**src/rtl/arm_fetch_pkg.sv**
```systemverilog
// arm_fetch_pkg: shared core defines (CPSR bits, fetch unit defaults, fetch FSM states)
package arm_fetch_pkg;
    localparam int CPSR_N = 31;
    localparam int CPSR_Z = 30;
    localparam int CPSR_C = 29;
    localparam int CPSR_V = 28;
    localparam int CPSR_I = 7;
    localparam int CPSR_F = 6;
    localparam int CPSR_T = 5;
    localparam int FETCH_DEPTH_DEF = 4;
    localparam logic [31:0] RESET_VECTOR_DEF = 32'h0000_0000;
    localparam int FIFO_W = 62;
    typedef enum logic [1:0] {ST_IDLE, ST_REQ, ST_DISCARD, ST_HALT} fetch_state_t;
endpackage

```
**src/rtl/fetch_fifo.sv**
```systemverilog
// fetch_fifo: prefetch queue of {word_pc, instruction} entries
//   push/din   : write an entry (ignored when full)
//   pop/dout   : consume the head (ignored when empty); dout reads 0 when empty
//   flush      : drop all entries
//   full/empty/count : occupancy status
module fetch_fifo
    import arm_fetch_pkg::*;
#(
    parameter int DEPTH = FETCH_DEPTH_DEF,
    parameter int W = FIFO_W
) (
    input  logic                         clk,
    input  logic                         rst,
    input  logic                         push,
    input  logic                         pop,
    input  logic                         flush,
    input  logic [W-1:0]                 din,
    output logic [W-1:0]                 dout,
    output logic                         full,
    output logic                         empty,
    output logic [$clog2(DEPTH+1)-1:0]   count
);
    localparam int AW = $clog2(DEPTH);
    localparam int CW = $clog2(DEPTH + 1);
    logic [W-1:0] mem [DEPTH];
    logic [AW-1:0] wr, rd;
    logic do_push, do_pop;
    assign full = count == CW'(DEPTH);
    assign empty = count == '0;
    assign do_push = push && !full;
    assign do_pop = pop && !empty;
    assign dout = empty ? '0 : mem[rd];
    always_ff @(posedge clk) begin
        if (do_push && !rst && !flush) mem[wr] <= din;
    end
    always_ff @(posedge clk) begin
        if (rst || flush) begin
            wr <= '0;
            rd <= '0;
            count <= '0;
        end else begin
            wr <= do_push ? wr + 1'b1 : wr;
            rd <= do_pop ? rd + 1'b1 : rd;
            count <= count + CW'(do_push) - CW'(do_pop);
        end
    end
endmodule

```
**src/rtl/arm_fetch.sv**
```systemverilog
// arm_fetch: instruction prefetch unit feeding arm_core from a single-outstanding imem port
//   imem_req/imem_addr/imem_ack/imem_rdata : word-addressed instruction memory port
//   inst_valid/inst/inst_pc/inst_ready     : FIFO head handed to the core
//   redirect/redirect_pc                   : branch or PC write, flushes and refetches
//   halt/halted                            : stop fetching; halted once nothing is outstanding
module arm_fetch
    import arm_fetch_pkg::*;
#(
    parameter int FETCH_DEPTH = FETCH_DEPTH_DEF,
    parameter logic [31:0] RESET_VECTOR = RESET_VECTOR_DEF
) (
    input  logic        clk,
    input  logic        rst,
    output logic        imem_req,
    output logic [29:0] imem_addr,
    input  logic        imem_ack,
    input  logic [31:0] imem_rdata,
    output logic        inst_valid,
    output logic [31:0] inst,
    output logic [31:0] inst_pc,
    input  logic        inst_ready,
    input  logic        redirect,
    input  logic [31:0] redirect_pc,
    input  logic        halt,
    output logic        halted
);
    localparam int CW = $clog2(FETCH_DEPTH + 1);
    fetch_state_t state, state_nxt;
    logic [29:0] fpc, hold_addr;
    logic push, pop, full, empty, room;
    logic [CW-1:0] count;
    logic [CW:0] cnt_nxt;
    logic [61:0] head;
    logic unused_pc_bits;
    assign unused_pc_bits = ^redirect_pc[1:0];
    assign push = state == ST_REQ && imem_ack && !redirect && !full;
    assign pop = inst_valid && inst_ready && !redirect;
    // A new request is only launched if its data is guaranteed a slot after this cycle's push/pop.
    assign cnt_nxt = {1'b0, count} + (CW+1)'(push) - (CW+1)'(pop);
    assign room = cnt_nxt < (CW+1)'(FETCH_DEPTH);
    fetch_fifo #(.DEPTH(FETCH_DEPTH), .W(FIFO_W)) u_fifo (
        .clk   (clk),
        .rst   (rst),
        .push  (push),
        .pop   (pop),
        .flush (redirect),
        .din   ({fpc, imem_rdata}),
        .dout  (head),
        .full  (full),
        .empty (empty),
        .count (count)
    );
    always_comb begin
        state_nxt = state;
        case (state)
            ST_IDLE:    state_nxt = halt ? ST_HALT : (room || redirect) ? ST_REQ : ST_IDLE;
            ST_REQ:     state_nxt = imem_ack ? (halt ? ST_HALT : (room || redirect) ? ST_REQ : ST_IDLE)
                                             : (redirect ? ST_DISCARD : ST_REQ);
            ST_DISCARD: state_nxt = imem_ack ? (halt ? ST_HALT : ST_REQ) : ST_DISCARD;
            ST_HALT:    state_nxt = halt ? ST_HALT : ST_IDLE;
            default:    state_nxt = ST_IDLE;
        endcase
    end
    // hold_addr freezes the address of a request abandoned by redirect until memory acks it.
    always_ff @(posedge clk) begin
        if (rst) begin
            state <= ST_IDLE;
            fpc <= RESET_VECTOR[31:2];
            hold_addr <= '0;
        end else begin
            state <= state_nxt;
            fpc <= redirect ? redirect_pc[31:2] : push ? fpc + 30'd1 : fpc;
            if (state != ST_DISCARD) hold_addr <= fpc;
        end
    end
    assign imem_req = state == ST_REQ || state == ST_DISCARD;
    assign imem_addr = state == ST_REQ ? fpc : state == ST_DISCARD ? hold_addr : '0;
    assign inst_valid = !empty;
    assign inst = head[31:0];
    assign inst_pc = {head[61:32], 2'b00};
    assign halted = state == ST_HALT;
endmodule
```
**config.mk**
```make
export PLATFORM = asap7
export DESIGN_NAME = arm_fetch
export DESIGN_NICKNAME = d
export VERILOG_FILES = /design/src/rtl/arm_fetch_pkg.sv /design/src/rtl/fetch_fifo.sv /design/src/rtl/arm_fetch.sv
export SDC_FILE = /design/constraint.sdc
export NUM_CORES = 1
export LEC_CHECK = 0
export BUFFER_PORTS_ARGS = -buffer_cell BUFx3_ASAP7_75t_R
export CELL_PAD_IN_SITES_DETAIL_PLACEMENT = 1
export CELL_PAD_IN_SITES_GLOBAL_PLACEMENT = 2
export CORE_MARGIN = 1
export CORE_UTILIZATION = 36
export CORNER = TC
export DETAILED_ROUTE_END_ITERATION = 10
export PLACE_DENSITY_LB_ADDON = 0.1
export SLEW_MARGIN = 10
export SYNTH_ARGS = -nofsm -noshare
export SYNTH_HDL_FRONTEND = slang
export SYNTH_HIERARCHICAL = 1
export SYNTH_MINIMUM_KEEP_SIZE = 0
export SYNTH_SLANG_ARGS = --single-unit
```
**constraint.sdc**
```tcl
# times in ps, capacitances in fF
create_clock -name clk -period 380 [get_ports clk]
set_input_delay 19 -clock clk [delete_from_list [all_inputs] [get_ports clk]]
set_output_delay 19 -clock clk [all_outputs]
set_load 0.5 [all_outputs]
```
==> flow_metrics.py, run 1 <==
metrics = {
    "drt": {
        "antenna_left": 0,
        "wire_per_inst_um": 2.49,
        "drt-initial-drc-count": 360,
        "dr.pass1.iters": 4,
        "vias": 17000,
        "vias_per_cell": 7.18,
        "drt-total-wl_um": 5900,
        "drc_errors": 0,
    },
    "grt": {
        "grt_usage": 0.0923,
        "busiest_layer": "M2",
        "grt_pass1_vias": 16200,
        "grt_pass1_wl_um": 9030,
        "m3_usage": 0.193,
        "overflow": 0,
        "grt_max_degree": 65,
        "m4_usage": 0.0203,
        "grt_use_m2": 0.223,
    },
    "floorplan": {
        "core_area_um2": 646,
        "die_h_um": 27.5,
        "start_util": 0.362,
        "dieArea_um2": 755,
        "die_width_um": 27.5,
        "ioPinCount": 167,
        "num_rows": 94,
    },
    "final_layout": {
        "final_cell_mix": "317 x DFFHQNx1, 224 x BUFx3, 210 x BUFx2",
        "multiInputGateArea_um2": 117,
        "final_common_cell": "DFFHQNx1",
        "synthToLayoutAreaGrowth_pct": 17.2,
        "antenna_cells": 0,
        "layout-drive-gt1-share": 0.424,
        "regArea_um2": 93.1,
        "nFillCells": 4028,
        "fin_nets": 2190,
    },
    "placement": {
        "port_buffers": 162,
        "dpl.hpwl_um": 3910,
        "gp_congestion": 0.544,
        "dp_slack_ps": 11.3,
    },
    "clocking": {
        "cts_buffer_depth": 3,
        "insertion_delay_ps": 91,
        "clkTransAtPathRegs_ps": 16,
        "cts.sinks": 319,
        "tritoncts": "done",
        "htree_num_levels": 1,
        "cts_root_buffer": "BUFx8",
        "cts_buffers": 21,
    },
    "timing": {
        "slew-limit-headroom": 0.129,
        "post-route-min-period_ps": 418,
        "finalClockSkew_ps": 9.06,
        "finalMaxSlewViolations": 0,
        "tightest_slew_ps": 279,
        "rsz0062_at_grt": "no",
        "fmax_mhz": 2390,
        "period_share": 1.10,
        "worst_slack_ps": -37.9,
        "setup_viol": 48,
        "hold_viol_final": 0,
    },
    "power": {
        "leakage_nw": 274,
        "total_power_mw": 2.60,
        "power-per-cell-area_nw_per_um2": 9470,
        "ir_worst_vdd_uv": 3600,
    },
    "setup_path": {
        "cp_slowest_cell": "DFFHQNx1",
        "worstPathCellList": "BUFx3 -> NAND3x1 -> BUFx10 -> OA21x2 -> BUFx3",
        "rr_worst_depth": 9,
        "r2r_setup_slack_ps": 20,
        "path_max_fanout": 64,
        "worstPathArrival_ps": 399,
        "critPathLaunchType": "flop",
        "critPathCaptureType": "primary output",
        "crit_top_cell": "BUFx3",
        "path_buf_inv": 3,
        "critPathTopFamily": "buffers and inverters",
        "r2r_start": "u_fifo/count[1]",
        "timing.rr.end": "u_fifo/mem[3][24]",
        "critPathKind": "reg2out",
        "cp.required_ps": 361,
        "cpPeakStageDelay_ps": 61,
    },
    "synthesis": {
        "yosysUniqueCellTypes": 38,
        "synth_warnings": 33,
        "synth_flop_cell": "DFFHQNx1",
        "ys_seq_area_frac": 0.398,
        "yosys_register_bits": 319,
        "synth_cells": 1786,
        "ys_async_sr_fraction": 0,
        "avgSynthCellArea_um2": 0.131,
        "synth.cell_area_um2": 234,
    },
    "hold_path": {
        "min_from": "redirect",
        "holdPathStages": 5,
        "hold_class": "in2reg",
        "min_to": "u_fifo/rd[0]",
    },
    "outcome": {
        "status": "finished with violations",
        "violations": "negative setup slack",
    },
    "job": {
        "cap_violations": 0,
    },
}
-- per-stage QoR --
stage                      util  area [um2]  hold slack [ps]  setup TNS, ps  instances
after global placement    0.386         249             43.7              0       2118
after CTS                 0.424         274           0.0331              0       2369
final                     0.425         274             4.83          -1185       2369
after global routing      0.425         274            0.932              0       2369
after floorplan               -         234             25.3          -6.74       1787
after detailed placement  0.386         249             44.1              0       2118
-- Yosys cell counts (2+ instances only) --
cell      instances  area share
DFFHQNx1        319        0.40
AOI21x1         195       0.097
INVx1           180       0.034
NAND2x1         169       0.063
OA211x2         169       0.084
AO21x1          151       0.057
AO21x2          110       0.048
BUFx2           100       0.031
NOR2x1           76       0.028
OA21x2           76       0.033
OAI22x1          30       0.019
BUFx3            29       0.011
OR3x1            29       0.011
OR4x1            20      0.0087
AND2x2           15      0.0056
AND3x1           15      0.0056
BUFx12f          14       0.016
BUFx6f           12      0.0075
OAI21x1          12      0.0060
AO32x1           10      0.0050
XNOR2x2           8      0.0055
AO22x1            6      0.0034
BUFx4f            6      0.0030
OR2x2             6      0.0022
OR5x1             6      0.0030
AND2x4            4      0.0025
AOI211x1          4      0.0030
NOR3x1            3      0.0021
AND4x1            2     0.00087
AOI22x1           2      0.0012
-- how the worst max path moves through the flow --
| stage | from | end | slack (ps) | depth (start not counted) |
|---|---|---|---|---|
| global placement | u_fifo/count[1] | u_fifo/count[2] | 11 | 10 |
| detailed placement | u_fifo/count[1] | u_fifo/count[2] | 11 | 10 |
| finish | u_fifo/count[1] | inst_pc[6] | -38 | 5 |
| floorplan | u_fifo/count[1] | u_fifo/count[2] | -7 | 12 |
| CTS | u_fifo/count[1] | u_fifo/mem[3][24] | 4 | 9 |
| global route | u_fifo/count[1] | u_fifo/mem[3][24] | 5 | 9 |
-- cells by family (layout without fill, tap and decap cells) --
| group | Yosys count | in the layout | synth area share |
|---|---|---|---|
| adders and majority gates | 1 | 1 | 0.000873 |
| xor gates and xnor gates | 10 | 10 | 0.00692 |
| AOI/OAI and AO/OA | 765 | 765 | 0.357 |
| buffers and inverters | 341 | 687 | 0.102 |
| DFF | 319 | 319 | 0.398 |
| other | 1 | 2 | 0.000187 |
| and+or+nand+nor | 349 | 349 | 0.136 |
-- layer usage --
| layer | share of wire | wire, um |
|---|---|---|
| M2 | 0.44 | 2570 |
| M3 | 0.49 | 2880 |
| M4 | 0.059 | 348 |
| M5 | 0.017 | 99 |
| M6 | 0 | 0 |
| M7 | 0 | 0 |
-- sequential cells by signal, indices dropped and copies added, names as in the netlist, named ones only --
| name | count |
|---|---|
| u_fifo/count | 3 |
| state | 2 |
| fpc | 30 |
| hold_addr | 30 |
| u_fifo/mem | 248 |
| u_fifo/rd | 2 |
| u_fifo/wr | 2 |
-- cell type report --
type	instances	area share
multi-input cells	1125	0.427
well taps	236	0.0251
clock inverters	6	0.00197
inverters	180	0.0288
flip-flops and latches	319	0.340
repair buffers	470	0.147
tie cells	2	0.000319
clock buffers	31	0.0302
-- power by group --
part	internal (mW)	leakage, nW	switching [mW]
clock	0.464	13.5	0.377
sequential	1.17	69.8	0.0965
combinational	0.292	191	0.193
total	1.93	274	0.666
-- worst min-delay path, delay by kind of cell --
family / cells / cell delay [ps]
AOI/OAI and AO/OA: 1 / 19
buffers and inverters: 3 / 57
and+or+nand+nor: 1 / 13
-- repair_timing --
action | 4_1_cts | 5_1_grt
endpoints found under the hold margin | 168 | 0
hold buffers | 209 | 0
endpoints found under the setup margin | 62 | 139
setup buffers | 5 | 0
gates resized for setup | 4 | 3
Power figures use the tool's default switching activity.
==> inputs of run 2 (changes only) <==
--- a/config.mk
+++ b/config.mk
@@ -9,7 +9,7 @@
 export CELL_PAD_IN_SITES_DETAIL_PLACEMENT = 1
 export CELL_PAD_IN_SITES_GLOBAL_PLACEMENT = 2
 export CORE_MARGIN = 1
-export CORE_UTILIZATION = 36
+export CORE_UTILIZATION = 43
 export CORNER = TC
 export DETAILED_ROUTE_END_ITERATION = 10
 export PLACE_DENSITY_LB_ADDON = 0.1
==> constraint.sdc (replaced) <==
# times in ps, capacitances in fF
create_clock -name clk -period 526 [get_ports clk]
set_input_delay 26.3 -clock clk [delete_from_list [all_inputs] [get_ports clk]]
set_output_delay 26.3 -clock clk [all_outputs]
set_load 0.5 [all_outputs]
==> flow_metrics.py, run 2 (synthesized netlist as in run 1, its figures left out) <==
metrics = {
    "timing": {
        "whs_ps": 5.44,
        "slew-limit-headroom": 0.241,
        "worst_slack_ps": 50.5,
        "rsz0062_at_grt": "no",
        "setup_tns_ps": 0,
        "hold_viol_final": 0,
        "tightest_slew_ps": 243,
        "period_share": 0.904,
        "finalClockSkew_ps": 9.31,
        "fmax_mhz": 2100,
        "finalMaxSlewViolations": 0,
        "post-route-min-period_ps": 475,
        "setup_viol": 0,
    },
    "hold_path": {
        "min_to": "fpc[25]",
        "min_from": "redirect_pc[27]",
        "hold_class": "in2reg",
        "holdPathStages": 6,
    },
    "placement": {
        "dp_slack_ps": 88.5,
        "port_buffers": 162,
        "dpl.hpwl_um": 3210,
        "dp.cells": 1982,
        "gp_congestion": 0.531,
        "placed_area_um2": 241,
    },
    "power": {
        "total_power_mw": 1.78,
        "power-per-cell-area_nw_per_um2": 6780,
        "ir_worst_vdd_uv": 2370,
        "leakage_nw": 255,
    },
    "clocking": {
        "htree_num_levels": 1,
        "insertion_delay_ps": 90,
        "cts_buffers": 19,
        "cts_setup_buffers": 0,
        "tritoncts": "done",
        "clkTransAtPathRegs_ps": 18,
        "cts_buffer_depth": 3,
        "cts.sinks": 319,
        "cts_root_buffer": "BUFx8",
    },
    "drt": {
        "drt-total-wl_um": 5500,
        "dr.pass1.iters": 4,
        "drt-initial-drc-count": 382,
        "vias": 16800,
        "antenna_left": 0,
        "wire_per_inst_um": 2.47,
        "drc_errors": 0,
        "vias_per_cell": 7.54,
    },
    "setup_path": {
        "path_max_fanout": 75,
        "critPathCaptureType": "flop",
        "critPathLaunchType": "flop",
        "rr_worst_depth": 9,
        "timing.rr.end": "u_fifo/mem[1][18]",
        "worstPathArrival_ps": 555,
        "cp.required_ps": 606,
        "r2r_setup_slack_ps": 51,
        "r2r_start": "u_fifo/count[1]",
        "critPathKind": "reg2reg",
    },
    "final_layout": {
        "antenna_cells": 0,
        "stdcell_area_um2": 263,
        "top_regs": "u_fifo/mem x248, fpc x30, hold_addr x30",
        "largest_register_ffs": 248,
        "final_common_cell": "DFFHQNx1",
        "final_util": 0.487,
        "layout-drive-gt1-share": 0.401,
        "final_cells": 2227,
        "fin_nets": 2115,
        "nFillCells": 3567,
        "synthToLayoutAreaGrowth_pct": 12.5,
        "max_flop_register": "u_fifo/mem",
        "final_cell_mix": "317 x DFFHQNx1, 217 x BUFx2, 195 x AOI21x1",
    },
    "floorplan": {
        "die_width_um": 25.3,
        "core_area_um2": 540,
        "num_rows": 86,
        "dieArea_um2": 641,
        "die_h_um": 25.3,
        "ioPinCount": 167,
        "start_util": 0.433,
    },
    "outcome": {
        "status": "completed",
    },
    "grt": {
        "grt_usage": 0.103,
        "grt_max_degree": 76,
        "overflow": 0,
        "grt_pass1_wl_um": 8580,
        "grt_pass1_vias": 16400,
    },
    "job": {
        "cap_violations": 0,
    },
}
[run 2: worst max-delay path: stages (launching register included)]
cell	delay (ps)
DFFHQNx1	75
NAND2x2	29
NOR2x1	15
OR5x1	53
INVx1	48
OA211x2	52
BUFx6f	56
AOI21x1	25
AO21x1	28
BUFx2	20
[run 2: power by group]
part | internal, mW | total [mW] | switching (mW)
clock | 0.256 | 0.515 | 0.258
sequential | 0.847 | 0.919 | 0.0721
combinational | 0.213 | 0.350 | 0.137
[run 2: metal layers]
layer  GRT usage  vias up  part of all wire  wire [um]
M1             -     6643                 -          -
M2         0.241     9501              0.42       2330
M3         0.220      550              0.50       2780
M4        0.0182       98             0.054        296
M5        0.0146        0             0.017         93
M6             0        0                 0          0
M7             0        -                 0          0
[run 2: what timing repair did]
item / 4_1_cts / 5_1_grt
setup endpoints to repair: 0 / 0
endpoints found under the hold margin: 168 / 1
hold buffers: 212 / 1
resized for setup: 0 / 0
[run 2: how the worst max path moves through the flow]
stage / startpoint / endpoint / slack (ps) / depth (start not counted)
final: u_fifo/count[1] / u_fifo/mem[1][18] / 51 / 9
after CTS: u_fifo/count[1] / u_fifo/mem[1][23] / 71 / 9
after global placement: u_fifo/count[1] / u_fifo/mem[3][27] / 95 / 8
after global routing: u_fifo/count[1] / u_fifo/mem[1][24] / 43 / 9
after floorplan: u_fifo/count[1] / u_fifo/count[2] / 122 / 12
after detailed placement: u_fifo/count[1] / u_fifo/mem[3][27] / 89 / 8
[run 2: layout make-up]
class | instances | area [um2] | share of cell area
tie cells | 2 | 0.0875 | 0.000332
flip-flops and latches | 319 | 93.1 | 0.354
clock buffers | 26 | 6.39 | 0.0243
multi-input cells | 1125 | 117 | 0.444
well taps | 172 | 5.02 | 0.0191
clock inverters | 6 | 0.525 | 0.00199
repair buffers | 397 | 33.3 | 0.126
inverters | 180 | 7.89 | 0.0300
==> inputs of run 3 (changes only) <==
--- a/config.mk
+++ b/config.mk
@@ -9,8 +9,9 @@
 export CELL_PAD_IN_SITES_DETAIL_PLACEMENT = 1
 export CELL_PAD_IN_SITES_GLOBAL_PLACEMENT = 2
 export CORE_MARGIN = 1
-export CORE_UTILIZATION = 43
+export CORE_UTILIZATION = 44
 export CORNER = TC
+export CTS_BUF_LIST = BUFx8_ASAP7_75t_R
 export DETAILED_ROUTE_END_ITERATION = 10
 export PLACE_DENSITY_LB_ADDON = 0.1
 export SLEW_MARGIN = 10
==> flow_metrics.py, run 3 (synthesized netlist as in run 1, its figures left out) <==
metrics = {
    "outcome": {
        "status": "completed",
    },
    "grt": {
        "grt_pass1_wl_um": 8590,
        "m3_usage": 0.228,
        "grt_use_m2": 0.244,
        "grt_usage": 0.107,
        "grt_max_degree": 89,
        "m4_usage": 0.0238,
        "overflow": 0,
        "grt_pass1_vias": 16400,
        "busiest_layer": "M2",
    },
    "timing": {
        "slew-limit-headroom": 0.251,
        "finalMaxSlewViolations": 0,
        "finalClockSkew_ps": 6.03,
        "setup_tns_ps": 0,
        "hold_viol_final": 0,
        "setup_viol": 0,
        "period_share": 0.872,
        "whs_ps": 4.12,
        "rsz0062_at_grt": "no",
        "post-route-min-period_ps": 459,
        "fmax_mhz": 2180,
        "tightest_slew_ps": 240,
    },
    "final_layout": {
        "layout-drive-gt1-share": 0.402,
        "final_cell_mix": "317 x DFFHQNx1, 195 x AOI21x1, 192 x INVx1",
        "fin_nets": 2119,
        "final_common_cell": "DFFHQNx1",
        "synthToLayoutAreaGrowth_pct": 13.5,
        "largest_register_ffs": 248,
        "max_flop_register": "u_fifo/mem",
        "antenna_cells": 0,
        "top_regs": "u_fifo/mem x248, fpc x30, hold_addr x30",
    },
    "drt": {
        "wire_per_inst_um": 2.47,
        "drt-initial-drc-count": 262,
        "antenna_left": 0,
        "vias": 16800,
        "dr.pass1.iters": 4,
        "drc_errors": 0,
        "vias_per_cell": 7.46,
        "drt-total-wl_um": 5560,
    },
    "floorplan": {
        "die_width_um": 25.1,
        "start_util": 0.443,
        "dieArea_um2": 628,
        "die_h_um": 25.1,
        "core_area_um2": 528,
        "num_rows": 85,
        "ioPinCount": 167,
    },
    "placement": {
        "gp_congestion": 0.524,
        "port_buffers": 162,
        "dpl.hpwl_um": 3240,
    },
    "clocking": {
        "cts_setup_buffers": 0,
        "insertion_delay_ps": 85,
        "cts_root_buffer": "BUFx8",
        "htree_num_levels": 2,
        "cts.sinks": 319,
        "cts_buffers": 42,
        "clkTransAtPathRegs_ps": 15,
        "cts_buffer_depth": 3,
        "tritoncts": "done",
    },
    "power": {
        "ir_worst_vdd_uv": 1990,
        "power-per-cell-area_nw_per_um2": 7250,
        "leakage_nw": 256,
    },
    "setup_path": {
        "path_max_fanout": 88,
        "critPathLaunchType": "flop",
        "worstPathArrival_ps": 535,
        "critPathCaptureType": "flop",
        "critPathKind": "reg2reg",
        "cp.required_ps": 602,
    },
    "hold_path": {
        "hold_class": "in2reg",
    },
    "job": {
        "cap_violations": 0,
    },
}
run 3: repair_timing:
item,in CTS,in global routing
endpoints found under the setup margin,0,0
hold endpoints to repair,168,4
hold buffers,187,3
gates resized for setup,0,0
run 3: final timing paths:
kind,depth (start not counted),slack (ps),to,from
max,9,67,u_fifo/mem[2][9],u_fifo/count[1]
min,4,4,u_fifo/mem[0][7],imem_rdata[7]
max reg2reg,9,67,u_fifo/mem[2][9],u_fifo/count[1]
min reg2reg,2,68,u_fifo/mem[3][57],u_fifo/mem[3][57]
run 3: critical path, cell delays in order, from the launching register on:
cell	delay, ps
DFFHQNx1	75
NAND2x2	29
NOR2x1	15
OR5x1	53
INVx1	47
AND2x4	34
OA211x2	30
BUFx10	30
NOR2x1	30
AO21x2	31
run 3: where the power goes:
group          internal (mW)  switching, mW  total [mW]
sequential             0.849         0.0716       0.921
combinational          0.210          0.137       0.348
clock                  0.384          0.271       0.656
total                   1.44          0.480        1.92
run 3: metrics by stage:
step / total power, mW / worst slack [ps] / instances / area, um2 / util
CTS: 1.93 / 76.2 / 2249 / 265 / 0.502
global placement: 1.25 / 102 / 1984 / 240 / 0.455
detailed placement: 1.26 / 96.4 / 1984 / 240 / 0.455
global route: 1.98 / 53.4 / 2252 / 265 / 0.503
finish: 1.92 / 67.3 / 2252 / 265 / 0.503
floorplan: 1.21 / 122 / 1787 / 234 / -
run 3: final cells by class:
type,instances,area (um2)
fill,3526,263
multi-input combinational,1125,117
sequential,319,93.1
timing repair buffer,378,31.2
clock buffer,59,10.3
inverter,180,7.89
tap,170,4.96
clock inverter,19,0.948
tie,2,0.0875
run 3: metal layers:
| metal | up-vias | wire (um) |
|---|---|---|
| M3 | 612 | 2800 |
| M6 | 0 | 0 |
| M2 | 9382 | 2260 |
| M7 | - | 0 |
| M1 | 6675 | - |
| M4 | 137 | 371 |
| M5 | 0 | 117 |
